<file path="src/rtl/pipe_hazard_ctrl_if.sv">
// Bundle of pipeline-side signals for the sequencing controller.
//   EX/WB inputs : branchNout, branchZout, Nout, Zout, jumpOut, jumpMemout
//   ID inputs    : idValid, idRs, idRt, idUsesRs, idUsesRt, idRegWrt, idRd
//   Controls out : pcSel, pcWrite, ifidWrite, ifidFlush, idexFlush, exwbHold
//   Statistics   : flushCount (saturating redirect count)
// master = the pipeline datapath side, slave = the controller.
interface pipe_hazard_ctrl_if #(
  parameter int unsigned FLUSH_CNT_W = 16
);
  logic                   branchNout;
  logic                   branchZout;
  logic                   Nout;
  logic                   Zout;
  logic                   jumpOut;
  logic                   jumpMemout;
  logic                   idValid;
  logic [5:0]             idRs;
  logic [5:0]             idRt;
  logic                   idUsesRs;
  logic                   idUsesRt;
  logic                   idRegWrt;
  logic [5:0]             idRd;
  logic [1:0]             pcSel;
  logic                   pcWrite;
  logic                   ifidWrite;
  logic                   ifidFlush;
  logic                   idexFlush;
  logic                   exwbHold;
  logic [FLUSH_CNT_W-1:0] flushCount;

  modport master (
    output branchNout, branchZout, Nout, Zout, jumpOut, jumpMemout,
    output idValid, idRs, idRt, idUsesRs, idUsesRt, idRegWrt, idRd,
    input  pcSel, pcWrite, ifidWrite, ifidFlush, idexFlush, exwbHold,
    input  flushCount
  );

  modport slave (
    input  branchNout, branchZout, Nout, Zout, jumpOut, jumpMemout,
    input  idValid, idRs, idRt, idUsesRs, idUsesRt, idRegWrt, idRd,
    output pcSel, pcWrite, ifidWrite, ifidFlush, idexFlush, exwbHold,
    output flushCount
  );
endinterface

</file>
<file path="src/rtl/pipe_hazard_ctrl.sv">
// Sequencing controller for the 4-stage IF/ID/EX/WB pipeline.
// Resolves control transfers at EX/WB, selects the next-PC source, and
// stalls decode on RAW hazards against a scoreboard of in-flight writes
// (no forwarding).
// Ports:
//   clk   : clock, all state on posedge
//   rst_n : asynchronous active-low reset
//   bus   : pipe_hazard_ctrl_if.slave (EX/WB + ID inputs, pipeline controls,
//           saturating redirect counter)
// pcSel: 00 = PC+1, 01 = register target, 10 = dataMemout.
module pipe_hazard_ctrl #(
  parameter int unsigned SB_DEPTH    = 2,
  parameter int unsigned RF_BYPASS   = 1,
  parameter int unsigned JM_LAT      = 1,
  parameter int unsigned FLUSH_CNT_W = 16
) (
  input  logic                  clk,
  input  logic                  rst_n,
  pipe_hazard_ctrl_if.slave     bus
);

  // With a write-first register file the oldest (EX/WB) entry cannot hazard.
  localparam int unsigned CHECK_DEPTH = (RF_BYPASS != 0) ? SB_DEPTH - 1 : SB_DEPTH;

  typedef enum logic {
    RUN,
    JM_WAIT
  } state_t;

  state_t                         state, state_nxt;
  logic [2:0]                     jm_cnt, jm_cnt_nxt;
  logic [SB_DEPTH-1:0]            sb_valid;
  logic [SB_DEPTH-1:0][5:0]       sb_rd;
  logic [FLUSH_CNT_W-1:0]         flush_cnt;

  logic                           taken;
  logic                           hazard;
  logic                           redirect;
  logic                           stall;
  logic                           hold;
  logic [1:0]                     pc_sel;
  logic                           pc_write;
  logic                           ifid_write;
  logic                           ifid_flush;
  logic                           idex_flush;

  assign taken = bus.jumpMemout | bus.jumpOut |
                 (bus.branchZout & bus.Zout) | (bus.branchNout & bus.Nout);

  always_comb begin
    hazard = 1'b0;
    for (int unsigned i = 0; i < CHECK_DEPTH; i++) begin
      if (sb_valid[i] &&
          ((bus.idUsesRs && (bus.idRs == sb_rd[i])) ||
           (bus.idUsesRt && (bus.idRt == sb_rd[i])))) begin
        hazard = 1'b1;
      end
    end
    hazard = hazard & bus.idValid;
  end

  // Decide the cycle's action first, then derive the pin values from it so
  // a redirect always dominates a stall.
  always_comb begin
    state_nxt  = state;
    jm_cnt_nxt = jm_cnt;
    redirect   = 1'b0;
    stall      = 1'b0;
    hold       = 1'b0;
    pc_sel     = 2'b00;
    case (state)
      RUN: begin
        if (bus.jumpMemout) begin
          if (JM_LAT == 0) begin
            redirect = 1'b1;
            pc_sel   = 2'b10;
          end else begin
            hold       = 1'b1;
            state_nxt  = JM_WAIT;
            jm_cnt_nxt = 3'(JM_LAT);
          end
        end else if (taken) begin
          redirect = 1'b1;
          pc_sel   = 2'b01;
        end else if (hazard) begin
          stall = 1'b1;
        end
      end
      JM_WAIT: begin
        if (jm_cnt == 3'd1) begin
          redirect  = 1'b1;
          pc_sel    = 2'b10;
          state_nxt = RUN;
        end else begin
          hold       = 1'b1;
          jm_cnt_nxt = jm_cnt - 3'd1;
        end
      end
      default: state_nxt = RUN;
    endcase

    pc_write   = 1'b1;
    ifid_write = 1'b1;
    ifid_flush = 1'b0;
    idex_flush = 1'b0;
    if (redirect) begin
      ifid_flush = 1'b1;
      idex_flush = 1'b1;
    end
    if (hold || stall) begin
      pc_write   = 1'b0;
      ifid_write = 1'b0;
    end
    if (stall) begin
      idex_flush = 1'b1;
    end
  end

  always_ff @(posedge clk or negedge rst_n) begin
    if (!rst_n) begin
      state  <= RUN;
      jm_cnt <= '0;
    end else begin
      state  <= state_nxt;
      jm_cnt <= jm_cnt_nxt;
    end
  end

  // Redirect squashes everything younger and the EX/WB write retires anyway,
  // so the whole scoreboard clears.
  always_ff @(posedge clk or negedge rst_n) begin
    if (!rst_n) begin
      sb_valid <= '0;
      sb_rd    <= '0;
    end else if (redirect) begin
      sb_valid <= '0;
    end else if (!hold) begin
      for (int unsigned i = 1; i < SB_DEPTH; i++) begin
        sb_valid[i] <= sb_valid[i-1];
        sb_rd[i]    <= sb_rd[i-1];
      end
      sb_valid[0] <= bus.idValid & bus.idRegWrt & ~stall;
      sb_rd[0]    <= bus.idRd;
    end
  end

  always_ff @(posedge clk or negedge rst_n) begin
    if (!rst_n) begin
      flush_cnt <= '0;
    end else if (redirect && (flush_cnt != '1)) begin
      flush_cnt <= flush_cnt + FLUSH_CNT_W'(1);
    end
  end

  assign bus.pcSel      = pc_sel;
  assign bus.pcWrite    = pc_write;
  assign bus.ifidWrite  = ifid_write;
  assign bus.ifidFlush  = ifid_flush;
  assign bus.idexFlush  = idex_flush;
  assign bus.exwbHold   = hold;
  assign bus.flushCount = flush_cnt;

endmodule

</file>
<file path="src/flat_wrapper.sv">
// flat-port wrapper written by rule: the top's interface ports become plain ports
module pipe_hazard_ctrl_flat 
#(
  parameter int unsigned SB_DEPTH    = 2,
  parameter int unsigned RF_BYPASS   = 1,
  parameter int unsigned JM_LAT      = 1,
  parameter int unsigned FLUSH_CNT_W = 16
)
  (clk, rst_n, bus_branchNout, bus_branchZout, bus_Nout, bus_Zout, bus_jumpOut, bus_jumpMemout, bus_idValid, bus_idRs, bus_idRt, bus_idUsesRs, bus_idUsesRt, bus_idRegWrt, bus_idRd, bus_pcSel, bus_pcWrite, bus_ifidWrite, bus_ifidFlush, bus_idexFlush, bus_exwbHold, bus_flushCount);
  pipe_hazard_ctrl_if #(.FLUSH_CNT_W(FLUSH_CNT_W)) bus_i ();
  input  logic clk;
  input  logic rst_n;
  input wire logic [$bits(bus_i.branchNout)-1:0] bus_branchNout;
  input wire logic [$bits(bus_i.branchZout)-1:0] bus_branchZout;
  input wire logic [$bits(bus_i.Nout)-1:0] bus_Nout;
  input wire logic [$bits(bus_i.Zout)-1:0] bus_Zout;
  input wire logic [$bits(bus_i.jumpOut)-1:0] bus_jumpOut;
  input wire logic [$bits(bus_i.jumpMemout)-1:0] bus_jumpMemout;
  input wire logic [$bits(bus_i.idValid)-1:0] bus_idValid;
  input wire logic [$bits(bus_i.idRs)-1:0] bus_idRs;
  input wire logic [$bits(bus_i.idRt)-1:0] bus_idRt;
  input wire logic [$bits(bus_i.idUsesRs)-1:0] bus_idUsesRs;
  input wire logic [$bits(bus_i.idUsesRt)-1:0] bus_idUsesRt;
  input wire logic [$bits(bus_i.idRegWrt)-1:0] bus_idRegWrt;
  input wire logic [$bits(bus_i.idRd)-1:0] bus_idRd;
  output wire logic [$bits(bus_i.pcSel)-1:0] bus_pcSel;
  output wire logic [$bits(bus_i.pcWrite)-1:0] bus_pcWrite;
  output wire logic [$bits(bus_i.ifidWrite)-1:0] bus_ifidWrite;
  output wire logic [$bits(bus_i.ifidFlush)-1:0] bus_ifidFlush;
  output wire logic [$bits(bus_i.idexFlush)-1:0] bus_idexFlush;
  output wire logic [$bits(bus_i.exwbHold)-1:0] bus_exwbHold;
  output wire logic [$bits(bus_i.flushCount)-1:0] bus_flushCount;
  assign bus_i.branchNout = bus_branchNout;
  assign bus_i.branchZout = bus_branchZout;
  assign bus_i.Nout = bus_Nout;
  assign bus_i.Zout = bus_Zout;
  assign bus_i.jumpOut = bus_jumpOut;
  assign bus_i.jumpMemout = bus_jumpMemout;
  assign bus_i.idValid = bus_idValid;
  assign bus_i.idRs = bus_idRs;
  assign bus_i.idRt = bus_idRt;
  assign bus_i.idUsesRs = bus_idUsesRs;
  assign bus_i.idUsesRt = bus_idUsesRt;
  assign bus_i.idRegWrt = bus_idRegWrt;
  assign bus_i.idRd = bus_idRd;
  assign bus_pcSel = bus_i.pcSel;
  assign bus_pcWrite = bus_i.pcWrite;
  assign bus_ifidWrite = bus_i.ifidWrite;
  assign bus_ifidFlush = bus_i.ifidFlush;
  assign bus_idexFlush = bus_i.idexFlush;
  assign bus_exwbHold = bus_i.exwbHold;
  assign bus_flushCount = bus_i.flushCount;
  pipe_hazard_ctrl #(.SB_DEPTH(SB_DEPTH), .RF_BYPASS(RF_BYPASS), .JM_LAT(JM_LAT), .FLUSH_CNT_W(FLUSH_CNT_W)) u_core (.clk(clk), .rst_n(rst_n), .bus(bus_i));
endmodule
</file>
<file path="config.mk">
export PLATFORM = ihp-sg13g2
export DESIGN_NAME = pipe_hazard_ctrl_flat
export DESIGN_NICKNAME = d
export VERILOG_FILES = /design/src/rtl/pipe_hazard_ctrl_if.sv /design/src/rtl/pipe_hazard_ctrl.sv /design/src/flat_wrapper.sv
export SDC_FILE = /design/constraint.sdc
export NUM_CORES = 1
export LEC_CHECK = 0
export BUFFER_PORTS_ARGS = -buffer_cell sg13g2_buf_4
export CELL_PAD_IN_SITES_DETAIL_PLACEMENT = 1
export CELL_PAD_IN_SITES_GLOBAL_PLACEMENT = 2
export CORE_MARGIN = 20
export CORE_UTILIZATION = 33
export DETAILED_ROUTE_END_ITERATION = 6
export GPL_ROUTABILITY_DRIVEN = 0
export PLACE_DENSITY = 0.83
export SETUP_SLACK_MARGIN = 0.3
export SLEW_MARGIN = 20
export SYNTH_ARGS = -nofsm -noshare
export SYNTH_HDL_FRONTEND = slang
export SYNTH_SLANG_ARGS = --single-unit
export TNS_END_PERCENT = 30
</file>
<file path="constraint.sdc">
create_clock -name clk -period 1.6 [get_ports clk]
set_input_delay 0.32 -clock clk [delete_from_list [all_inputs] [get_ports clk]]
set_output_delay 0.32 -clock clk [all_outputs]
set_load 0.005 [all_outputs]
</file>
==> reports/qor.log, run 1 <==
INFO  detailed_routing drt_first_iter_violations=48
INFO  critical_path  worstSetupStartpointType=flop
INFO  detailed_routing antenna_violating_nets_post_route=0
INFO  finish         antenna_cells=0
INFO  global_route   first_global_vias=1315
INFO  critical_path  cp_slowest_stage_delay=200ps
INFO  critical_path  regToRegStartpoint=u_core.state
INFO  clock_network  clock_path_buffers=2
INFO  die            tapCellCount=0
INFO  synth          mappedNetlistArea=2510um^2
INFO  synth          synth_area_per_cell=19.0um^2
INFO  synth          synth_top_area_cell=sg13g2_dfrbpq_1
INFO  finish         seqCellArea=1330um^2
INFO  timing         maxSlewHeadroom=86.4%
INFO  die            floorplan.initialDensity=34.8%
INFO  timing         maxClockFrequency=693MHz
INFO  clock_network  cts-root-buf=sg13g2_buf_4
INFO  placed_design  numPortBuffers=52
INFO  critical_path  critPathSlowestCell=sg13g2_dfrbpq_2
INFO  power_and_ir_drop power=2.22mW
INFO  power_and_ir_drop switching_share=23.7%
INFO  clock_network  htree_num_levels=2
INFO  clock_network  cts_buffers=5
INFO  clock_network  cts.sinks=27
INFO  die            design.core.area=7220um^2
INFO  finish         area_used_by_multi_input_combinational_logic=1170um^2
INFO  finish         filler_cell_count=482
INFO  timing         fanout_violations=0
INFO  power_and_ir_drop share_comb_of_total_power=29.4%
INFO  die            fp.dieW=127um
INFO  power_and_ir_drop seq_power_share=59.1%
INFO  clock_network  clkTransAtPathRegs=50ps
INFO  synth          dominant_synthesized_flop_cell=sg13g2_dfrbpq_1
INFO  status         status=complete, no violations
INFO  worst_hold_path hold_path_depth=2
INFO  critical_path  required=1280ps
INFO  die            rows=22
INFO  detailed_routing routed-via-count=1160
INFO  critical_path  setup_slack_reg_to_reg=350ps
INFO  synth          ys_warn_count=1
INFO  timing         final-setup-viol-count=0
INFO  finish         syn2layout_area_growth=38.2%
INFO  clock_network  cts.hold.buffers_added=0
INFO  timing         finClkSkew=5.85ps
INFO  timing         minimum_clock_period=1440ps
INFO  synth          synth_nets=162
INFO  critical_path  cpLargestDelayFamily=simple AND/OR/NAND/NOR gates
INFO  synth          yosys_register_bits=27
INFO  synth          synth_top_cells_by_area=sg13g2_dfrbpq_1, sg13g2_xnor2_1, sg13g2_mux2_1
INFO  die            die-area=16200um^2
INFO  power_and_ir_drop irDropWorstVdd=5.78mV
INFO  detailed_routing route.detailed.drc=0
INFO  finish         finish.net_count=233
INFO  critical_path  path_buf_inv=2
INFO  clock_network  clock_latency=200ps
INFO  critical_path  worstPathCellList=buf_1 -> xor2_1 -> nor3_2 -> a22oi_1 -> nor4_2 -> or2_1 -> buf_4
INFO  synth          synth_cell_type_count=25
INFO  critical_path  crit_path_start=u_core.sb_rd[4]
INFO  critical_path  crit_path_max_fanout=3
INFO  synth          synth_top_area_share=52.7%
INFO  finish         layout-drive-gt1-share=34.2%
INFO  synth          postSynthCellCount=132
INFO  timing         final.setup.tns=0ps
INFO  timing         final_hold_viol_count=0
INFO  worst_hold_path timing.hold.worst_endpoint=u_core.sb_valid[0]
INFO  detailed_routing avgViaCountPerCell=5.74
INFO  flow_run       drv.max_cap_violation_count=0
INFO  power_and_ir_drop power.static_leakage=242nW
INFO  critical_path  timing.rr.end=u_core.bus.flushCount[10]
INFO  die            die_height=127um
INFO  power_and_ir_drop clock_power_share=11.6%
INFO  critical_path  critPathCaptureType=output port
INFO  global_route   grt_first_pass_wirelength=8.88mm
INFO  critical_path  worstPathArrival=1120ps
INFO  worst_hold_path worstHoldPathType=reg2reg
INFO  critical_path  critical_path_class=reg2out
INFO  global_route   total_routing_usage_reported_by_global_routing=5.03%
INFO  global_route   grt_max_degree=8
INFO  detailed_routing post_drt_wl_per_cell=28.4um
INFO  power_and_ir_drop powerDensity=640nW/um^2
INFO  timing         setup_repair_after_global_routing_missed_its_margin=yes
INFO  power_and_ir_drop cellInternalPower=1.69mW
INFO  worst_hold_path hold_path_startpoint=u_core.sb_valid[0]
INFO  timing         worst_slew_pin_slew=341ps
INFO  clock_network  clock_tree_from_tritoncts=built
INFO  critical_path  reg2regPathDepth=6
INFO  power_and_ir_drop switching_power=0.527mW
INFO  timing         finalCritPeriodShare=90.2%
INFO  global_route   grt_overflow_total=0
INFO  timing         maxSlewViolCount=0
INFO  die            pin_count=53
INFO  detailed_routing finalWirelength=5.74mm
INFO  detailed_routing detail_route.first_pass.iterations=3
INFO  global_route   grt_antenna_before_repair=0
INFO  synth          yosysSeqAreaShare=52.7%
INFO  placed_design  dp.final_hpwl=4.71mm
## cells by family (layout without fill, tap and decap cells)
| kind of cell | after synthesis | after routing | share of synthesized area, % |
|---|---|---|---|
| xor gates and xnor gates | 27 | 27 | 15.6 |
| and+or+nand+nor | 54 | 54 | 20.4 |
| muxes | 7 | 7 | 5.06 |
| buffers and inverters | 6 | 76 | 1.52 |
| DFF | 27 | 27 | 52.7 |
| AOI/OAI and AO/OA | 11 | 11 | 4.76 |
## synth_stat cells (2+ instances only)
master / n
sg13g2_nor2_1: 5
sg13g2_inv_1: 3
sg13g2_a21oi_1: 2
sg13g2_nor4_1: 2
sg13g2_buf_1: 3
sg13g2_nand3_1: 8
sg13g2_nand2_1: 10
sg13g2_mux2_1: 7
sg13g2_nor3_1: 2
sg13g2_xor2_1: 8
sg13g2_and2_1: 8
sg13g2_nand2b_1: 2
sg13g2_and4_1: 4
sg13g2_nand4_1: 5
sg13g2_xnor2_1: 19
sg13g2_a22oi_1: 6
sg13g2_or2_1: 4
sg13g2_dfrbpq_1: 27
## worst reg2reg max path: stages, from the launching register on
cell and delay, ps:
sg13g2_dfrbpq_1 260, sg13g2_and2_1 150, sg13g2_a22oi_1 90, sg13g2_buf_1 120, sg13g2_a21oi_1 220, sg13g2_nand4_1 190, sg13g2_xnor2_1 120
## metrics by stage
step	hold slack, ps	setup WS [ps]	area (um^2)	instances	util (%)
floorplan	262	351	2520	132	-
global placement	285	182	3300	187	45.7
detailed placement	290	148	3300	187	45.7
CTS	304	165	3420	198	47.3
global route	302	37.2	3470	202	48.0
finish	303	156	3470	202	48.0
## flip-flops by register name (all words and copies together), names as in the netlist
register	count
u_core.sb_valid	1
u_core.bus.flushCount	16
u_core.state	1
u_core.sb_rd	6
u_core.jm_cnt	3
## worst max path at each step
stage                    end  cells past startpoint  slack (ps)
6_report       bus_idexFlush                      7         160
5_1_grt        bus_idexFlush                      7          40
4_1_cts        bus_idexFlush                      6         170
3_5_place_dp   bus_idexFlush                      7         150
3_3_place_gp   bus_idexFlush                      7         180
2_1_floorplan    bus_pcWrite                      6         350
## power groups by stage
stage	logic [mW]	registers [mW]	clock network, mW
2_1_floorplan	0.293	1.28	0
3_3_place_gp	0.591	1.31	0
3_5_place_dp	0.609	1.32	0
4_1_cts	0.634	1.31	0.267
5_1_grt	0.725	1.33	0.291
6_report	0.652	1.31	0.257
## layout by cell type, fill, tap and decap left out, types with 5 or more instances in the layout
cell | netlist | routed
sg13g2_buf_1 | 3 | 13
sg13g2_and2_1 | 8 | 8
sg13g2_xnor2_1 | 19 | 19
sg13g2_buf_4 | 0 | 58
sg13g2_dfrbpq_2 | 0 | 5
sg13g2_a22oi_1 | 6 | 6
sg13g2_mux2_1 | 7 | 7
sg13g2_nand2_1 | 10 | 10
sg13g2_dfrbpq_1 | 27 | 22
sg13g2_xor2_1 | 8 | 8
sg13g2_nand4_1 | 5 | 5
sg13g2_nand3_1 | 8 | 8
## per-layer routing
metal / wire length, um / part of all wire [%] / up-vias / GRT usage (%)
Metal1: - / - / 621 / -
Metal2: 3130 / 54 / 539 / 12.3
Metal3: 2610 / 45 / 0 / 8.29
Metal4: 0 / 0 / 0 / 0
Metal5: 0 / 0 / - / 0
## final cells by class
class | count | share of cell area (%)
Timing Repair Buffer | 67 | 25.1
Sequential cell | 27 | 38.4
Multi-Input combinational cell | 99 | 33.8
Clock buffer | 5 | 2.09
Clock inverter | 1 | 0.157
Inverter | 3 | 0.470
## what timing repair did
action,in CTS,in global routing
gates resized for setup,4,3
pin swaps,6,3
setup buffers,5,4
setup endpoints to repair,4,20
(Power assumes the default switching activity.)
==> run 2: changes to the inputs <==
- CORE_UTILIZATION: 33 -> 35
- PLACE_DENSITY: 0.83 -> 0.87
- SETUP_SLACK_MARGIN: 0.3 -> 0.4
- clock period: 1.6 -> 1.73 ns (I/O delays scaled with it)
==> run 2 against run 1 <==
Against the previous run:
- first-iteration DRC count fell by 35%
- die area fell by 3.9%
- sequential share of layout area fell by 0.33 points
- combinational power fell by 5.4%
- worst setup slack improved by 77 ps
- clock power fell by 8.9%
- final cell count rose by 2.0%
- final area rose by 0.99%
- register-to-register slack improved by 60 ps
- non-clock buffer count rose by 4
- clock-buffer cell count did not move
- sequential power fell by 8%
==> reports/qor.log, run 2 (synthesis gave the netlist of run 1 again) <==
INFO  status         status=complete, no violations
INFO  global_route   grt_overflow_total=0
INFO  die            pin_count=53
INFO  global_route   grt_first_pass_wirelength=8.83mm
INFO  timing         maxSlewViolCount=0
INFO  placed_design  dp.final_hpwl=4.73mm
INFO  timing         finClkSkew=2.44ps
INFO  finish         antenna_cells=0
INFO  power_and_ir_drop powerDensity=589nW/um^2
INFO  die            floorplan.initialDensity=37.4%
INFO  timing         final-setup-viol-count=0
INFO  finish         design_area_final=3510um^2
INFO  die            fp.dieW=125um
INFO  critical_path  critical_path_class=in2out
INFO  timing         fanout_violations=0
INFO  clock_network  clkTransAtPathRegs=50ps
INFO  die            die_height=125um
INFO  clock_network  clock_tree_from_tritoncts=built
INFO  detailed_routing avgViaCountPerCell=5.67
INFO  detailed_routing antenna_violating_nets_post_route=0
INFO  worst_hold_path worstHoldPathType=reg2reg
INFO  finish         mostFrequentLayoutCells=sg13g2_buf_4, sg13g2_dfrbpq_1, sg13g2_xnor2_1
INFO  clock_network  cts-root-buf=sg13g2_buf_4
INFO  detailed_routing drt_first_iter_violations=31
INFO  finish         layout-drive-gt1-share=33.5%
INFO  global_route   global_route.usage.metal4=0%
INFO  critical_path  worstPathArrival=1150ps
INFO  placed_design  numPortBuffers=52
INFO  timing         finalCritPeriodShare=86.5%
INFO  worst_hold_path hold_path_startpoint=u_core.sb_valid[0]
INFO  timing         worst_slew_pin_slew=354ps
INFO  global_route   total_routing_usage_reported_by_global_routing=5.11%
INFO  clock_network  cts_buffers=5
INFO  timing         final.setup.tns=0ps
INFO  clock_network  cts.sinks=27
INFO  timing         setup_repair_after_global_routing_missed_its_margin=yes
INFO  timing         maxClockFrequency=668MHz
INFO  finish         largest_register_ff_count=16
INFO  detailed_routing route.detailed.drc=0
INFO  timing         final_hold_viol_count=0
INFO  critical_path  crit_path_start=bus_idRt[2]
INFO  critical_path  crit_path_max_fanout=3
INFO  placed_design  placed_cells_incl_taps=185
INFO  detailed_routing detail_route.first_pass.iterations=4
INFO  finish         final_cells=206
INFO  global_route   globalRoute.busiestLayer=Metal2
INFO  global_route   first_global_vias=1298
INFO  finish         layout.cells.most_common=sg13g2_buf_4
INFO  global_route   grt_max_degree=9
INFO  critical_path  critPathCaptureType=output port
INFO  clock_network  htree_num_levels=2
INFO  die            tapCellCount=0
INFO  clock_network  clock_latency=190ps
INFO  finish         postLayoutCoreUtil=52.3%
INFO  placed_design  post_dp_cell_area=3280um^2
INFO  global_route   grt_antenna_before_repair=0
INFO  flow_run       drv.max_cap_violation_count=0
INFO  power_and_ir_drop power.static_leakage=208nW
INFO  clock_network  cts.hold.buffers_added=0
INFO  finish         finish.net_count=237
INFO  timing         minimum_clock_period=1500ps
INFO  timing         maxSlewHeadroom=85.9%
INFO  critical_path  worstSetupStartpointType=input port
INFO  critical_path  required=1380ps
INFO  power_and_ir_drop irDropWorstVdd=3.80mV
INFO  detailed_routing routed-via-count=1167
INFO  detailed_routing finalWirelength=5.80mm
INFO  clock_network  clock_path_buffers=2
INFO  die            rows=21
INFO  critical_path  regToRegStartpoint=u_core.state
INFO  global_route   grt.metal2_usage=12.9%
INFO  power_and_ir_drop power=2.06mW
INFO  die            die-area=15600um^2
INFO  finish         syn2layout_area_growth=39.6%
INFO  detailed_routing post_drt_wl_per_cell=28.2um
INFO  die            design.core.area=6710um^2
INFO  global_route   grt_use_metal3=8.10%
run 2: cell count changes in the layout (fill, tap and decap cells not counted):
cell             before  now
sg13g2_buf_8          0    1
sg13g2_a21oi_1        2    1
sg13g2_nor3_2         1    0
sg13g2_buf_4         58   57
sg13g2_a21oi_2        1    2
sg13g2_nor3_1         1    2
sg13g2_nor2_1         4    5
sg13g2_nor2_2         2    1
sg13g2_buf_1         13   17
sg13g2_dfrbpq_2       5    6
sg13g2_dfrbpq_1      22   21
run 2: final timing paths:
path                                             endpoint  cells after the start  slack, ps
worst max-delay path                        bus_idexFlush                      7        230
max in group asynchronous        u_core.bus.flushCount[3]                      2       1090
min in group asynchronous       u_core.bus.flushCount[11]                      1        350
worst min-delay path                   u_core.sb_valid[0]                      2        300
worst min register to register         u_core.sb_valid[0]                      2        300
worst max register to register   u_core.bus.flushCount[5]                      8        410
run 2: worst max-delay path, cell delays in order:
cell and delay, ps:
sg13g2_buf_4 70, sg13g2_xnor2_1 90, sg13g2_and4_1 170, sg13g2_a22oi_1 90, sg13g2_nor4_2 180, sg13g2_or2_1 130, sg13g2_buf_8 80
run 2: area by class of cell:
type	count	area, um^2
clock inverter	1	5.44
timing repair buffer	71	911
clock buffer	5	72.6
inverter	3	16.3
multi-input combinational	99	1170
fill	441	3200
sequential	27	1330
run 2: layer usage:
metal | wire [um] | share of wire, % | up-vias
Metal5 | 0 | 0 | -
Metal4 | 67 | 1.2 | 0
Metal3 | 2520 | 43 | 12
Metal2 | 3220 | 55 | 525
Metal1 | - | - | 630
run 2: repair_timing:
action | CTS | global route
setup buffers | 5 | 10
gates resized for setup | 6 | 2
pin swaps | 7 | 8
setup endpoints to repair | 5 | 19
run 2: through the flow:
| stage | setup slack [ps] | hold slack (ps) |
|---|---|---|
| 6_report | 233 | 295 |
| 3_5_place_dp | 233 | 289 |
| 3_3_place_gp | 269 | 284 |
| 4_1_cts | 270 | 304 |
| 2_1_floorplan | 429 | 262 |
| 5_1_grt | 144 | 318 |
run 2: where the power goes:
group          internal (mW)  switching (mW)  total, mW
clock                  0.109           0.125      0.234
sequential              1.09           0.127       1.21
combinational          0.385           0.232      0.617
total                   1.58           0.483       2.06
==> run 3: changes to the inputs <==
--- a/config.mk
+++ b/config.mk
@@ -15,5 +15,5 @@
 export PLACE_DENSITY = 0.87
 export SETUP_SLACK_MARGIN = 0.4
-export SLEW_MARGIN = 20
+export SLEW_MARGIN = 10
 export SYNTH_ARGS = -nofsm -noshare
 export SYNTH_HDL_FRONTEND = slang
==> constraint.sdc (replaced) <==
create_clock -name clk -period 1.73 [get_ports clk]
set_input_delay 0.173 -clock clk [delete_from_list [all_inputs] [get_ports clk]]
set_output_delay 0.173 -clock clk [all_outputs]
set_load 0.005 [all_outputs]
==> run 3 against run 2 <==
Against the previous run:
- critical path type is now reg2out
- final cell count is 2.9% lower
- register-to-register slack better by 60 ps
- highest routed layer unchanged
- worst setup slack better by 160 ps
- combinational power is 3% lower
- maximum frequency is 12% higher
==> reports/qor.log, run 3 (synthesis gave the netlist of run 1 again) <==
INFO  clock_network  htree_num_levels=2
INFO  timing         worst_slew_pin_slew=358ps
INFO  detailed_routing post_drt_wl_per_cell=28.2um
INFO  detailed_routing routed-via-count=1150
INFO  die            design.core.area=6710um^2
INFO  finish         finish.net_count=231
INFO  finish         syn2layout_area_growth=38.2%
INFO  die            rows=21
INFO  status         status=complete, no violations
INFO  timing         final-setup-viol-count=0
INFO  critical_path  required=1560ps
INFO  timing         maxClockFrequency=746MHz
INFO  placed_design  place_worst_setup_slack=431ps
INFO  power_and_ir_drop power.static_leakage=210nW
INFO  global_route   grt.metal2_usage=11.8%
INFO  timing         setup_repair_after_global_routing_missed_its_margin=yes
INFO  power_and_ir_drop irDropWorstVdd=3.73mV
INFO  detailed_routing route.detailed.drc=0
INFO  global_route   grt_use_metal3=7.99%
INFO  global_route   grt_max_degree=9
INFO  timing         minimum_clock_period=1340ps
INFO  die            pin_count=53
INFO  finish         layout.cells.most_common=sg13g2_buf_4
INFO  detailed_routing drt_first_iter_violations=54
INFO  detailed_routing detail_route.first_pass.iterations=4
INFO  global_route   grt_first_pass_wirelength=8.39mm
INFO  timing         maxSlewHeadroom=85.7%
INFO  detailed_routing finalWirelength=5.64mm
INFO  clock_network  cts.sinks=27
INFO  critical_path  worstSetupStartpointType=flop
INFO  die            die_height=125um
INFO  timing         timing.final.ws_setup=390ps
INFO  worst_hold_path worstHoldPathType=in2reg
INFO  placed_design  numPortBuffers=52
INFO  die            tapCellCount=0
INFO  global_route   grt_antenna_before_repair=0
INFO  placed_design  dp.final_hpwl=4.55mm
INFO  finish         layout-drive-gt1-share=36.5%
INFO  clock_network  clkTransAtPathRegs=50ps
INFO  timing         finClkSkew=2.22ps
INFO  die            die-area=15600um^2
INFO  clock_network  cts_buffers=5
INFO  finish         mostFrequentLayoutCells=sg13g2_buf_4, sg13g2_dfrbpq_1, sg13g2_xnor2_1
INFO  clock_network  clock_latency=190ps
INFO  timing         final.setup.tns=0ps
INFO  power_and_ir_drop powerDensity=590nW/um^2
INFO  global_route   total_routing_usage_reported_by_global_routing=4.84%
INFO  critical_path  crit_path_max_fanout=3
INFO  detailed_routing wire_length_on_metal3=2.59mm
INFO  flow_run       drv.max_cap_violation_count=0
INFO  detailed_routing metal4_length=21um
INFO  detailed_routing antenna_violating_nets_post_route=0
INFO  power_and_ir_drop cellInternalPower=1.57mW
INFO  critical_path  critPathCaptureType=output port
INFO  critical_path  critical_path_class=reg2out
INFO  power_and_ir_drop power=2.05mW
INFO  detailed_routing avgViaCountPerCell=5.75
INFO  power_and_ir_drop seq_power_share=59.3%
INFO  finish         filler_cell_count=440
INFO  power_and_ir_drop switching_power=0.483mW
INFO  finish         antenna_cells=0
INFO  critical_path  worstPathArrival=1170ps
INFO  global_route   global_route.usage.metal4=0%
INFO  power_and_ir_drop share_comb_of_total_power=29.2%
INFO  global_route   first_global_vias=1240
INFO  placed_design  post_dp_cell_area=3270um^2
INFO  timing         final_hold_viol_count=0
INFO  timing         fanout_violations=0
INFO  detailed_routing wl_metal2=3.03mm
INFO  die            fp.dieW=125um
INFO  die            floorplan.initialDensity=37.4%
INFO  finish         largest_register_ff_count=16
INFO  power_and_ir_drop clock_power_share=11.4%
INFO  timing         fin_hold_ws=171ps
INFO  global_route   grt_overflow_total=0
INFO  global_route   globalRoute.busiestLayer=Metal2
INFO  clock_network  clock_tree_from_tritoncts=built
INFO  timing         finalCritPeriodShare=77.5%
INFO  clock_network  clock_path_buffers=2
INFO  finish         design_area_final=3470um^2
INFO  power_and_ir_drop switching_share=23.6%
INFO  timing         maxSlewViolCount=0
INFO  clock_network  cts-root-buf=sg13g2_buf_4
==> run 3: metal layers <==
| metal | vias up | share of wire [%] |
|---|---|---|
| Metal1 | 621 | - |
| Metal3 | 7 | 46 |
| Metal2 | 522 | 54 |
| Metal4 | 0 | 0.37 |
| Metal5 | - | 0 |
==> run 3: path summary, 6_finish.rpt <==
path / cells past startpoint / start / to / slack [ps]
max: 7 / u_core.sb_rd[4] / bus_pcWrite / 390
min: 2 / bus_idRd[2] / u_core.sb_rd[2] / 170
max reg2reg: 6 / u_core.state / u_core.bus.flushCount[3] / 470
min reg2reg: 2 / u_core.sb_valid[0] / u_core.sb_valid[0] / 290
max in group asynchronous: 3 / rst_n / u_core.sb_valid[0] / 1080
min in group asynchronous: 1 / rst_n / u_core.bus.flushCount[8] / 180
==> run 3: worst max-delay path: stages, from the launching register on <==
cell	delay [ps]
sg13g2_dfrbpq_2	210
sg13g2_xnor2_1	100
sg13g2_and4_1	180
sg13g2_a22oi_1	90
sg13g2_nor4_2	150
sg13g2_buf_2	120
sg13g2_nor2_2	40
sg13g2_buf_4	90
==> run 3: layout make-up <==
class / count / area, um^2 / share of cell area, %
sequential: 27 / 1330 / 38.4
clock inverter: 1 / 5.44 / 0.157
inverter: 3 / 16.3 / 0.471
clock buffer: 5 / 72.6 / 2.09
timing repair buffer: 65 / 862 / 24.8
multi-input combinational: 99 / 1180 / 34.0
==> run 3: per-stage QoR <==
step	std cells	utilization (%)
floorplan	132	-
global placement	185	48.8
detailed placement	185	48.8
CTS	194	50.6
global route	200	51.7
finish	200	51.7
==> run 3: power groups by stage <==
stage	logic, mW	registers, mW	clock network, mW
2_1_floorplan	0.270	1.18	0
3_3_place_gp	0.536	1.21	0
3_5_place_dp	0.554	1.22	0
4_1_cts	0.577	1.21	0.247
5_1_grt	0.656	1.23	0.270
6_report	0.599	1.22	0.234
==> run 3: timing repair <==
item / 4_1_cts / 5_1_grt
setup buffers: 3 / 6
endpoints found under the setup margin: 3 / 14
resized for setup: 2 / 8
cloned: 0 / 0
hold buffers: 0 / 0
pin swaps: 3 / 9
